--- src/rtl/result_writeback.sv ---
// result_writeback: collects fp16 engine results, packs two per 32-bit word,
// buffers the words in a FIFO and streams them to the DMA write channel.
// Optional feature macro: RESULT_RELU_EN (negative results forced to zero
// before packing).
module result_writeback #(
    parameter int unsigned DATA_W     = 16,
    parameter int unsigned FIFO_DEPTH = 16,
    parameter int unsigned ADDR_W     = 4
) (
    input  logic              clk,
    input  logic              rst,
    input  logic              op_start,
    input  logic [31:0]       op_num,
    input  logic              result_valid,
    input  logic [DATA_W-1:0] result,
    output logic              result_ready,
    output logic              dma_wr_valid,
    output logic [31:0]       dma_wr_data,
    input  logic              dma_wr_ready,
    output logic              busy,
    output logic              done
);

    localparam int unsigned WORD_W = 32;
    localparam int unsigned CNT_W  = ADDR_W + 1;

    localparam logic [1:0] S_IDLE    = 2'd0;
    localparam logic [1:0] S_COLLECT = 2'd1;
    localparam logic [1:0] S_FLUSH   = 2'd2;
    localparam logic [1:0] S_DONE    = 2'd3;

    // Control state
    logic [1:0]        state_q, state_d;
    logic [31:0]       op_num_q, op_num_d;
    logic [31:0]       cnt_q, cnt_d;
    logic [DATA_W-1:0] half_q, half_d;
    logic              half_full_q, half_full_d;

    // FIFO state
    logic [WORD_W-1:0] mem_q [FIFO_DEPTH];
    logic [ADDR_W-1:0] wr_ptr_q, wr_ptr_d;
    logic [ADDR_W-1:0] rd_ptr_q, rd_ptr_d;
    logic [CNT_W-1:0]  count_q, count_d;

    // Datapath helpers
    logic              fifo_full;
    logic              fifo_empty;
    logic              accept;
    logic              pop;
    logic              push;
    logic [WORD_W-1:0] push_data;
    logic [DATA_W-1:0] res_w;
    logic [31:0]       cnt_inc;
    logic              last;

    // Result conditioning; the ReLU variant is purely combinational
`ifdef RESULT_RELU_EN
    assign res_w = result[DATA_W-1] ? '0 : result;
`else
    assign res_w = result;
`endif

    // FIFO status and handshakes; result_ready is intentionally combinational
    assign fifo_full    = (count_q == CNT_W'(FIFO_DEPTH));
    assign fifo_empty   = (count_q == '0);
    assign result_ready = (state_q == S_COLLECT) && !fifo_full;
    assign accept       = result_valid && result_ready;
    assign dma_wr_valid = !fifo_empty;
    assign dma_wr_data  = fifo_empty ? '0 : mem_q[rd_ptr_q];
    assign pop          = dma_wr_valid && dma_wr_ready;
    assign busy         = (state_q != S_IDLE);
    assign done         = (state_q == S_DONE);
    assign cnt_inc      = cnt_q + 32'd1;
    assign last         = accept && (cnt_inc == op_num_q);

    // Next-state, packing and push decode
    always_comb begin
        state_d     = state_q;
        op_num_d    = op_num_q;
        cnt_d       = cnt_q;
        half_d      = half_q;
        half_full_d = half_full_q;
        push        = 1'b0;
        push_data   = '0;
        unique case (state_q)
            S_IDLE: begin
                if (op_start) begin
                    if (op_num != 32'd0) begin
                        op_num_d    = op_num;
                        cnt_d       = '0;
                        half_d      = '0;
                        half_full_d = 1'b0;
                        state_d     = S_COLLECT;
                    end else begin
                        state_d = S_DONE;
                    end
                end
            end
            S_COLLECT: begin
                if (accept) begin
                    cnt_d = cnt_inc;
                    if (half_full_q) begin
                        push        = 1'b1;
                        push_data   = WORD_W'({res_w, half_q});
                        half_full_d = 1'b0;
                    end else if (last) begin
                        // odd total: close the final word with a zero upper half
                        push        = 1'b1;
                        push_data   = WORD_W'(res_w);
                        half_full_d = 1'b0;
                    end else begin
                        half_d      = res_w;
                        half_full_d = 1'b1;
                    end
                    if (last) begin
                        state_d = S_FLUSH;
                    end
                end
            end
            S_FLUSH: begin
                // finish as soon as the last buffered word leaves
                if (fifo_empty || (pop && (count_q == CNT_W'(1)))) begin
                    state_d = S_DONE;
                end
            end
            S_DONE: begin
                state_d = S_IDLE;
            end
            default: begin
                state_d = S_IDLE;
            end
        endcase
    end

    // FIFO pointer and occupancy update; push+pop leaves the count unchanged
    always_comb begin
        wr_ptr_d = wr_ptr_q;
        rd_ptr_d = rd_ptr_q;
        count_d  = count_q;
        if (push) begin
            wr_ptr_d = wr_ptr_q + ADDR_W'(1);
        end
        if (pop) begin
            rd_ptr_d = rd_ptr_q + ADDR_W'(1);
        end
        unique case ({push, pop})
            2'b10:   count_d = count_q + CNT_W'(1);
            2'b01:   count_d = count_q - CNT_W'(1);
            default: count_d = count_q;
        endcase
    end

    // Control registers
    always_ff @(posedge clk or negedge rst) begin
        if (!rst) begin
            state_q     <= S_IDLE;
            op_num_q    <= '0;
            cnt_q       <= '0;
            half_q      <= '0;
            half_full_q <= 1'b0;
        end else begin
            state_q     <= state_d;
            op_num_q    <= op_num_d;
            cnt_q       <= cnt_d;
            half_q      <= half_d;
            half_full_q <= half_full_d;
        end
    end

    // FIFO pointers and occupancy
    always_ff @(posedge clk or negedge rst) begin
        if (!rst) begin
            wr_ptr_q <= '0;
            rd_ptr_q <= '0;
            count_q  <= '0;
        end else begin
            wr_ptr_q <= wr_ptr_d;
            rd_ptr_q <= rd_ptr_d;
            count_q  <= count_d;
        end
    end

    // FIFO storage
    always_ff @(posedge clk or negedge rst) begin
        if (!rst) begin
            for (int i = 0; i < FIFO_DEPTH; i++) begin
                mem_q[i] <= '0;
            end
        end else if (push) begin
            mem_q[wr_ptr_q] <= push_data;
        end
    end

endmodule
--- config.mk ---
export PLATFORM = asap7
export DESIGN_NAME = result_writeback
export DESIGN_NICKNAME = d
export VERILOG_FILES = /design/src/rtl/result_writeback.sv
export SDC_FILE = /design/constraint.sdc
export NUM_CORES = 1
export LEC_CHECK = 0
export BUFFER_PORTS_ARGS = -buffer_cell BUFx4_ASAP7_75t_R
export CAP_MARGIN = 20
export CORE_ASPECT_RATIO = 2
export CORE_UTILIZATION = 57
export CORNER = WC
export DETAILED_ROUTE_END_ITERATION = 10
export PLACE_DENSITY = 0.83
export SLEW_MARGIN = 20
export SYNTH_ARGS = -nofsm -noshare
export SYNTH_HDL_FRONTEND = slang
export SYNTH_SLANG_ARGS = --single-unit
--- constraint.sdc ---
# times in ps, capacitances in fF
create_clock -name clk -period 825 [get_ports clk]
set_input_delay 123.75 -clock clk [delete_from_list [all_inputs] [get_ports clk]]
set_output_delay 123.75 -clock clk [all_outputs]
set_load 2 [all_outputs]
## Word-level counts from Yosys, hierarchy flattened

Index checks and enable logic that the tools add are counted.

| cells by class | value |
|---|---|
| $add $sub $neg | 5 |
| $mul | 0 |
| div/mod/pow operators | 0 |
| $lt $le $gt $ge | 3 |
| eq/ne operators | 15 |
| shift-type cells | 0 |
| multiplexer cells | 38 |
| bitwise operators | 2 |
| reduce and logical (&&, ||, !) cells | 19 |

Operators by type and width:

| kind | number |
|---|---|
| bitwise mux 512 bit | 1 |
| 2-to-1 mux 32 bit | 10 |
| binary-select mux 32 bit (select 4 bit) | 1 |
| demux 32 bit (select 4 bit) | 1 |
| 2-to-1 mux 16 bit | 6 |
| case mux 32 bit (2 select lines) | 1 |
| adder 32 x 1 -> 32 bit (second input constant) | 1 |
| == test 32 bit | 1 |
| case mux 16 bit (2 select lines) | 1 |
| nonzero test 32 bit | 1 |
| inequality test 2 bit (second input constant) | 7 |
| greater-or-equal comparator 5 bit (second input constant) | 2 |
| 2-to-1 mux 2 bit | 5 |
| inverter 4 -> 5 bit | 2 |
| case mux 5 bit (2 select lines) | 1 |
| 2-to-1 mux 1 bit | 9 |
| adder 4 x 1 -> 4 bit (second input constant) | 2 |
| case mux 2 bit (4 select lines) | 1 |
| AND reduction 4 bit | 2 |
| == test 2 bit (second input constant) | 3 |
| logical AND 1 bit | 6 |
| AND reduction 6 bit | 1 |
| nonzero test 2 bit | 3 |
| adder 5 x 1 -> 5 bit (second input constant) | 1 |
| other kinds (11) | 13 |

| word-level totals | value |
|---|---|
| register bits after elaboration | 608 |
| bits in latches | 0 |
| memory bits (writable) | 0 |
| memory bits (read-only) | 0 |
| output and inout port bits | 36 |
| memories kept | 0 |

## Depth between registers and ports, before layout

Gate-level depths: netlist of run 1.

| logic depth | value |
|---|---|
| word-level depth | 11 |
| mapped depth | 16 |

## Least setup slack after synthesis of run 1

Ideal clock, no wire load.

| path | value |
|---|---|
| kind | register to register |
| start | register cnt_q[9] |
| end | register mem_q[511] (netlist bit) |
| setup time | 34.1 ps |
| data arrival time | 817.0 ps |
| required time | 790.9 ps |
| setup slack | -26.1 ps |
| stages on the path, launching flop included | 15 |
| buffers on the path | 4 |
| cells stage by stage | DFFASRHQNx1 -> OR4x1 -> BUFx3 -> OR4x1 -> OR5x1 -> XNOR2x1 -> OR3x1 -> OR5x1 -> OR3x2 -> BUFx3 -> AO21x1 -> BUFx3 -> BUFx6f -> NAND2x1 -> OA21x2 |

| between the ends | value |
|---|---|
| longest elaborated chain between the ends | 7 |

RTL lines:

| element | RTL line | RTL |
|---|---|---|
| start, declared | 35 | `logic [31:0] cnt_q, cnt_d;` |
| start signal, assigned | 164 | `cnt_q <= cnt_d;` |
| adder 32 x 1 -> 32 bit | 73 | `assign cnt_inc = cnt_q + 32'd1;` |
| == test 32 bit | 74 | `assign last = accept && (cnt_inc == op_num_q);` |
| logical AND 1 bit | 74 |  |
| 2-to-1 mux 1 bit | 106 | `end else if (last) begin` |
| 2-to-1 mux 1 bit | 102 | `if (half_full_q) begin` |
| 2-to-1 mux 1 bit | 100 | `if (accept) begin` |
| 2-to-1 mux 1 bit | 85 | `unique case (state_q)` |
| end signal, assigned by index | 190 | `mem_q[wr_ptr_q] <= push_data;` |
| end, declared | 40 | `logic [WORD_W-1:0] mem_q [FIFO_DEPTH];` |

Every way passes these cells.
A chain may end at the register's enable or synchronous reset.

## Final worst setup path of run 1

| path | value |
|---|---|
| start | register cnt_q[3] |
| end | register mem_q[393] (netlist bit) |

| between the ends | value |
|---|---|
| longest elaborated chain between the ends | 8 |

RTL lines:

| element | RTL line |
|---|---|
| adder 32 x 1 -> 32 bit * | 73 |
| == test 32 bit * | 74 |
| logical AND 1 bit * | 74 |
| 2-to-1 mux 16 bit | 106 |
| 2-to-1 mux 32 bit | 102 |
| 2-to-1 mux 32 bit | 100 |
| 2-to-1 mux 32 bit | 85 |
| bitwise mux 512 bit | 190 |

Every way passes the cells marked *; elsewhere a longest branch is shown, timed or not.

==> run metrics, run 1 <==
outcome complete, but fails checks; failing checks max-slew violations, negative setup slack; crit path time final 860 ps; share of layout cells above drive strength 1 40.1%; synthesized instance count 3,426; YS warnings 1; CP max FO 7; measured slew at the worst slew-check pin 321 ps; clock buffer count from CTS 29; Max-Cap Viols 0; Worst Path Arrival 976 ps; pre-CTS WS -20.7 ps; synthesis-to-layout area growth 15.9%; Rows 153; Final Instance Area 569 um^2; area of the multi-input gates 234 um^2; clock skew 20.3 ps; GRT Util Overall 14.1%; crit path launch cnt_q[3]; Remaining DRCs 0; RSZ-0062 raised after global routing true; Filler Cell Count 3,961; ANT nets after route 0; placed cell count 4,375; Final TNS setup -9323 ps; Post-Syn Area 491 um^2; final hold vios 0; CTS Root Cell BUFx8; most common flop cell mapped by yosys DFFASRHQNx1; Final nets 4,232; FF+latch area 230 um^2; Slew Viols, Final 5; global-route wire length before repair 17,800 um; Synth Area per Inst 0.143 um^2; M3 WL post-DR 6760 um; endpoint class of the critical path flop; PwrDens 6010 nW/um^2; io pins 89; r2r worst-path depth 13; total grt overflow 0; Worst-Skew Late Latency 154 ps; die height 43.5 um; DR WL/cell 2.69 um; TritonCTS Sinks 608; post-DP HPWL 7560 um; pin count of the biggest net entering global routing 111; Max VDD drop 3010 uV; htree depth 1; Routed WL 12,100 um; Initial Util 57.5%; Achievable Freq 1160 MHz; total number of vias 35,700; FF-to-FF setup slack -35 ps; TritonCTS clock tree built; Core ar. 854 um^2; R2R Path End mem_q[393]; worst hold start op_num[29]; Via density 7.91; die area 990 um^2; Finished Layout Cells 4,506; First DRT Iteration DRCs 751; final worst setup slack -34.9 ps; final hold slack 11.3 ps; Synth cell types 38; final setup vio count 530; static leakage 6600 nW; Max clock buf depth 3; chip width 22.8 um; M4 WL 1660 um; period utilization 104%; Worst setup endpoint mem_q[393]; Port Buffers 88; WS Path Type reg -> reg; Hold Crit Class in -> reg; Area after DPL 538 um^2; FF-to-FF Start cnt_q[3]; diode count 0; Critical Path Start Type flop; gp weighted congestion 0.587; synthesis-stage register bit count 608; Final Util 66.6%; Total Power 3.42 mW; CP required 941 ps; vias in the first global route 31,900; post-route M2 wirelength 3230 um; clock slew at reported path FFs 29 ps; ys async rst share 100%; relative slew slack -0.435%; Seq/Total Area, Yosys 46.9%; First-pass DRT Iterations 4
cells in the final DEF (no fill, tap or decap), drive strengths merged, types with 3 or more instances in the layout:
master / Yosys / routed
AND2: 188 / 188
AND3: 75 / 75
AND4: 7 / 7
AND5: 3 / 3
AO21: 269 / 270
AO22: 6 / 6
AO31: 3 / 3
AO32: 28 / 31
AOI21: 5 / 5
BUF: 309 / 457
DFFASRHQN: 608 / 608
INV: 200 / 212
NAND2: 617 / 617
NAND3: 5 / 5
NOR2: 48 / 48
NOR3: 8 / 8
OA21: 615 / 615
OA211: 140 / 140
OAI21: 29 / 29
OAI22: 5 / 5
OR2: 38 / 38
OR3: 106 / 108
OR4: 38 / 38
OR5: 16 / 16
TIEHI: 1 / 608
XNOR2: 35 / 35
XOR2: 21 / 21
synth_stat cells, drive strengths merged, types with 8 or more instances:
library cell,instances,area [um^2]
NAND2,617,54.0
OA21,615,62.8
DFFASRHQN,608,230
BUF,309,27.1
AO21,269,23.5
INV,200,8.75
AND2,188,16.4
OA211,140,16.3
OR3,106,9.29
AND3,75,6.56
NOR2,48,4.20
OR2,38,3.32
OR4,38,3.88
XNOR2,35,5.63
OAI21,29,3.38
AO32,28,3.50
XOR2,21,3.37
OR5,16,1.87
NOR3,8,1.28
critical path, cell delays in order, from the launching register on:
cell and delay (ps):
DFFASRHQNx1 96, OR4x1 85, BUFx6f 41, OR3x1 65, OR3x1 61, XNOR2x2 49, OR4x1 56, OR5x1 87
OR3x2 79, AO21x2 64, BUFx6f 41, BUFx2 40, NAND2x1 19, OA21x2 34
worst min-delay path by stage:
| stage | to | slack, ps | depth (start not counted) |
|---|---|---|---|
| 4_1_cts | op_num_q[29] | 8 | 2 |
| 6_report | op_num_q[29] | 11 | 2 |
| 5_1_grt | op_num_q[29] | 7 | 2 |
| 3_3_place_gp | mem_q[57] | 100 | 2 |
| 2_1_floorplan | cnt_q[0] | 96 | 0 |
| 3_5_place_dp | mem_q[426] | 100 | 2 |
routing by layer:
| layer | global-route usage, % | up-vias | share of wire (%) |
|---|---|---|---|
| M3 | 32.6 | 3060 | 56 |
| M2 | 29.5 | 20000 | 27 |
| M4 | 2.60 | 268 | 14 |
| M1 | - | 12400 | - |
| M5 | 3.66 | 4 | 3.8 |
| M6 | 0 | 2 | 0.050 |
| M7 | 0 | - | 0.041 |
flip-flops by register name, indices dropped and copies added, names as in the netlist, 2 cells and up:
name	cells
state_q	2
op_num_q	32
cnt_q	32
rd_ptr_q	4
count_q	5
mem_q	512
half_q	16
wr_ptr_q	4
logic make-up (layout without fill, tap and decap cells):
kind of cell | Yosys count | after routing | share of synthesized area [%]
compound gates | 1103 | 1107 | 23.0
xor+xnor | 56 | 56 | 1.83
buf+inv | 509 | 670 | 7.31
flops | 608 | 608 | 46.9
other cells | 1 | 608 | 0.00891
simple gates | 1149 | 1151 | 20.9
report_power, final:
group          total, mW  internal (mW)  switching (mW)
Sequential          1.25           1.04           0.208
Combinational       1.71          0.949           0.753
Clock              0.458          0.223           0.236
Total               3.42           2.22            1.20
timing repair:
item                                   in CTS  in global routing
hold buffers                                1                  0
pin swaps                                  14                 12
gates resized for setup                   120                101
endpoints found under the hold margin      10                  0
setup buffers                              33                 22
gates cloned                               11                 12
setup endpoints to repair                 555                560
layout make-up:
cell class	instances	share of cell area [%]
tap	306	1.57
inverter	200	1.56
tie	608	4.67
sequential	608	40.5
clock buffer	39	1.89
multi-input combinational	2314	41.1
timing repair buffer	418	8.51
clock inverter	13	0.236
No activity file was read; power rests on OpenSTA's default activity.
==> run 2, diff against run 1 <==
REMOVE_ABC_BUFFERS = 1   (was default)
==> run 2 against run 1 <==
  * Highest routed layer unchanged
  * Hold slack worse by 13 ps
  * Total power down 0.87%
  * The flow finishes with violations (negative hold slack, negative setup slack)
  * Clock-buffer cell count up 9
  * Combinational power fell by 3%
  * Largest power group unchanged
  * Largest cell class is now registers
  * Critical path depth shrank 7
  * Sequential share of layout area up 0.54 points
  * Design area decreased by 1.3%
==> run metrics, run 2 (synthesis results as in run 1) <==
TritonCTS Sinks 608 (unchanged); gp weighted congestion 0.588 (+0.10%); post-DP HPWL 7410 um (-2.0%); Max clock buf depth 3 (unchanged); Port Buffers 88 (unchanged); crit path time final 865 ps (+4.89 ps); share of layout cells above drive strength 1 37.9% (-2.3 points); failing checks negative hold slack, negative setup slack; Core ar. 854 um^2 (unchanged); clock skew 19.4 ps (-0.851 ps); io pins 89 (unchanged); Initial Util 57.5% (unchanged); die height 43.5 um (unchanged); clock slew at reported path FFs 26 ps (-3 ps); final hold slack -1.80 ps (-13.1 ps); crit path launch rd_ptr_q[1]; post-route M2 wirelength 3270 um (+1.2%); Slew Viols, Final 0 (-5); pin count of the biggest net entering global routing 91 (-18%); CP required 701 ps (-239 ps); Clk pwr share 14.3% (+0.9 points); Remaining DRCs 0 (unchanged); Largest Register mem_q; area of the multi-input gates 229 um^2 (-1.9%); final setup vio count 500 (-5.7%); global-route wire length before repair 17,300 um (-2.6%); M3 WL post-DR 6760 um (about the same); Max-Cap Viols 0 (unchanged); chip width 22.8 um (unchanged); Gate power share 49.1% (-0.8 points); M4 WL 1670 um (+0.36%); Worst-Skew Late Latency 153 ps (about the same); Achievable Freq 1160 MHz (-0.56%); Max VDD drop 2710 uV (-9.9%); Worst Path Arrival 741 ps (-235 ps); Critical Path Start Type flop; period utilization 105% (+0.59 points); outcome complete, but fails checks; htree depth 1 (unchanged); First DRT Iteration DRCs 842 (+12%); Final Util 65.7% (-0.88 points); Filler Cell Count 4,104 (+3.6%); GRT Util Overall 13.7% (-0.39 points); Rows 153 (unchanged); CP max FO 81 (+74); CTS Root Cell BUFx8; Psw 1.18 mW (-1.5%); Worst setup endpoint dma_wr_data[7]; FF+latch area 230 um^2 (unchanged); relative slew slack 7.04% (+7.5 points); Internal Power 2.20 mW (-0.51%); Final nets 4,204 (-0.66%); Hold Crit Class in -> async; DR WL/cell 2.69 um (about the same); total number of vias 35,400 (-0.67%); diode count 0 (unchanged); sw frac 34.7% (-0.23 points); die area 990 um^2 (unchanged); endpoint class of the critical path output port; FF-to-FF setup slack -37 ps (-2 ps); ANT nets after route 0 (unchanged); Routed WL 12,000 um (-0.61%); leading cell type in the layout, fill and taps excluded OA21x2; First-pass DRT Iterations 4 (unchanged); vias in the first global route 31,200 (-2.1%); Top Registers mem_q x512, cnt_q x32, op_num_q x32; static leakage 6450 nW (-2.2%); WS Path Type reg -> out; max reg flops 512 (unchanged); RSZ-0062 raised after global routing true; most frequent cells in the layout OA21x2 (615), DFFASRHQNx1 (608), TIEHIx1 (608); PwrDens 6030 nW/um^2 (+0.46%); FF-to-FF Start cnt_q[2]; TritonCTS clock tree built; total grt overflow 0 (unchanged); final worst setup slack -39.8 ps (-4.89 ps); r2r worst-path depth 14 (+1); R2R Path End mem_q[506]; sequential power share 36.7% (about the same); final hold vios 2 (+2); Via density 7.90 (-0.12%); synthesis-to-layout area growth 14.4%; measured slew at the worst slew-check pin 297 ps (-23.9 ps); clock buffer count from CTS 30 (+3.4%)
## run 2: cell count changes in the layout (fill, tap and decap cells not counted), sizes merged
cell,delta
CKINVDC,+1
OR3,+1
AO21,-1
BUF,-24
INV,-6
AO32,+4
## run 2: worst min path at each step
stage,to,slack (ps),cells past startpoint
4_1_cts,mem_q[65],0.8,2
5_1_grt,op_num_q[28],-3,2
2_1_floorplan,cnt_q[0],96,0
3_5_place_dp,mem_q[40],100,2
3_3_place_gp,mem_q[484],100,2
6_report,op_num_q[28],-2,2
## run 2: critical path, cell delays in order (launching register included)
cell and delay (ps):
DFFASRHQNx1 117, BUFx5 84, OA211x2 127, OR3x1 55, OA211x2 63, OA21x2 37
BUFx4 41
## run 2: metrics by stage
stage	worst slack [ps]	area [um^2]	setup TNS (ps)	power [mW]	cells
5_1_grt	-54.9	562	-11399	3.48	4481
3_5_place_dp	-17.3	531	-3288	2.85	4350
2_1_floorplan	-2665	490	-249406	2.52	3724
3_3_place_gp	-20.9	531	-3510	2.83	4350
4_1_cts	-13.9	547	-2529	3.34	4424
6_report	-39.8	562	-8323	3.39	4481
## run 2: timing repair
item / in CTS / in global routing
cloned: 7 / 22
gates resized for setup: 28 / 153
hold endpoints to repair: 63 / 0
hold buffers: 1 / 0
setup buffers: 10 / 32
endpoints found under the setup margin: 541 / 549
pin swaps: 26 / 57
## run 2: cell type report
| cell class | instances | area share [%] |
|---|---|---|
| Tie cell | 608 | 4.74 |
| Multi-Input combinational cell | 2318 | 40.8 |
| Clock buffer | 48 | 2.17 |
| Tap cell | 306 | 1.59 |
| Timing Repair Buffer | 385 | 7.82 |
| Inverter | 200 | 1.58 |
| Clock inverter | 8 | 0.223 |
| Sequential cell | 608 | 41.0 |
## run 2: routing by layer
layer / part of all wire (%) / GRT usage, % / vias to the layer above
M1: - / - / 12300
M2: 27 / 29.5 / 19800
M4: 14 / 1.95 / 233
M7: 0.12 / 0.0500 / -
M5: 2.7 / 2.62 / 8
M3: 56 / 32.2 / 3024
M6: 0.033 / 0.00638 / 6
## run 2: power groups by stage
stage | logic [mW] | clock network, mW | registers, mW
finish | 1.66 | 0.484 | 1.24
CTS | 1.62 | 0.481 | 1.23
global placement | 1.59 | 0 | 1.24
floorplan | 1.24 | 0 | 1.28
detailed placement | 1.61 | 0 | 1.25
global route | 1.72 | 0.500 | 1.26
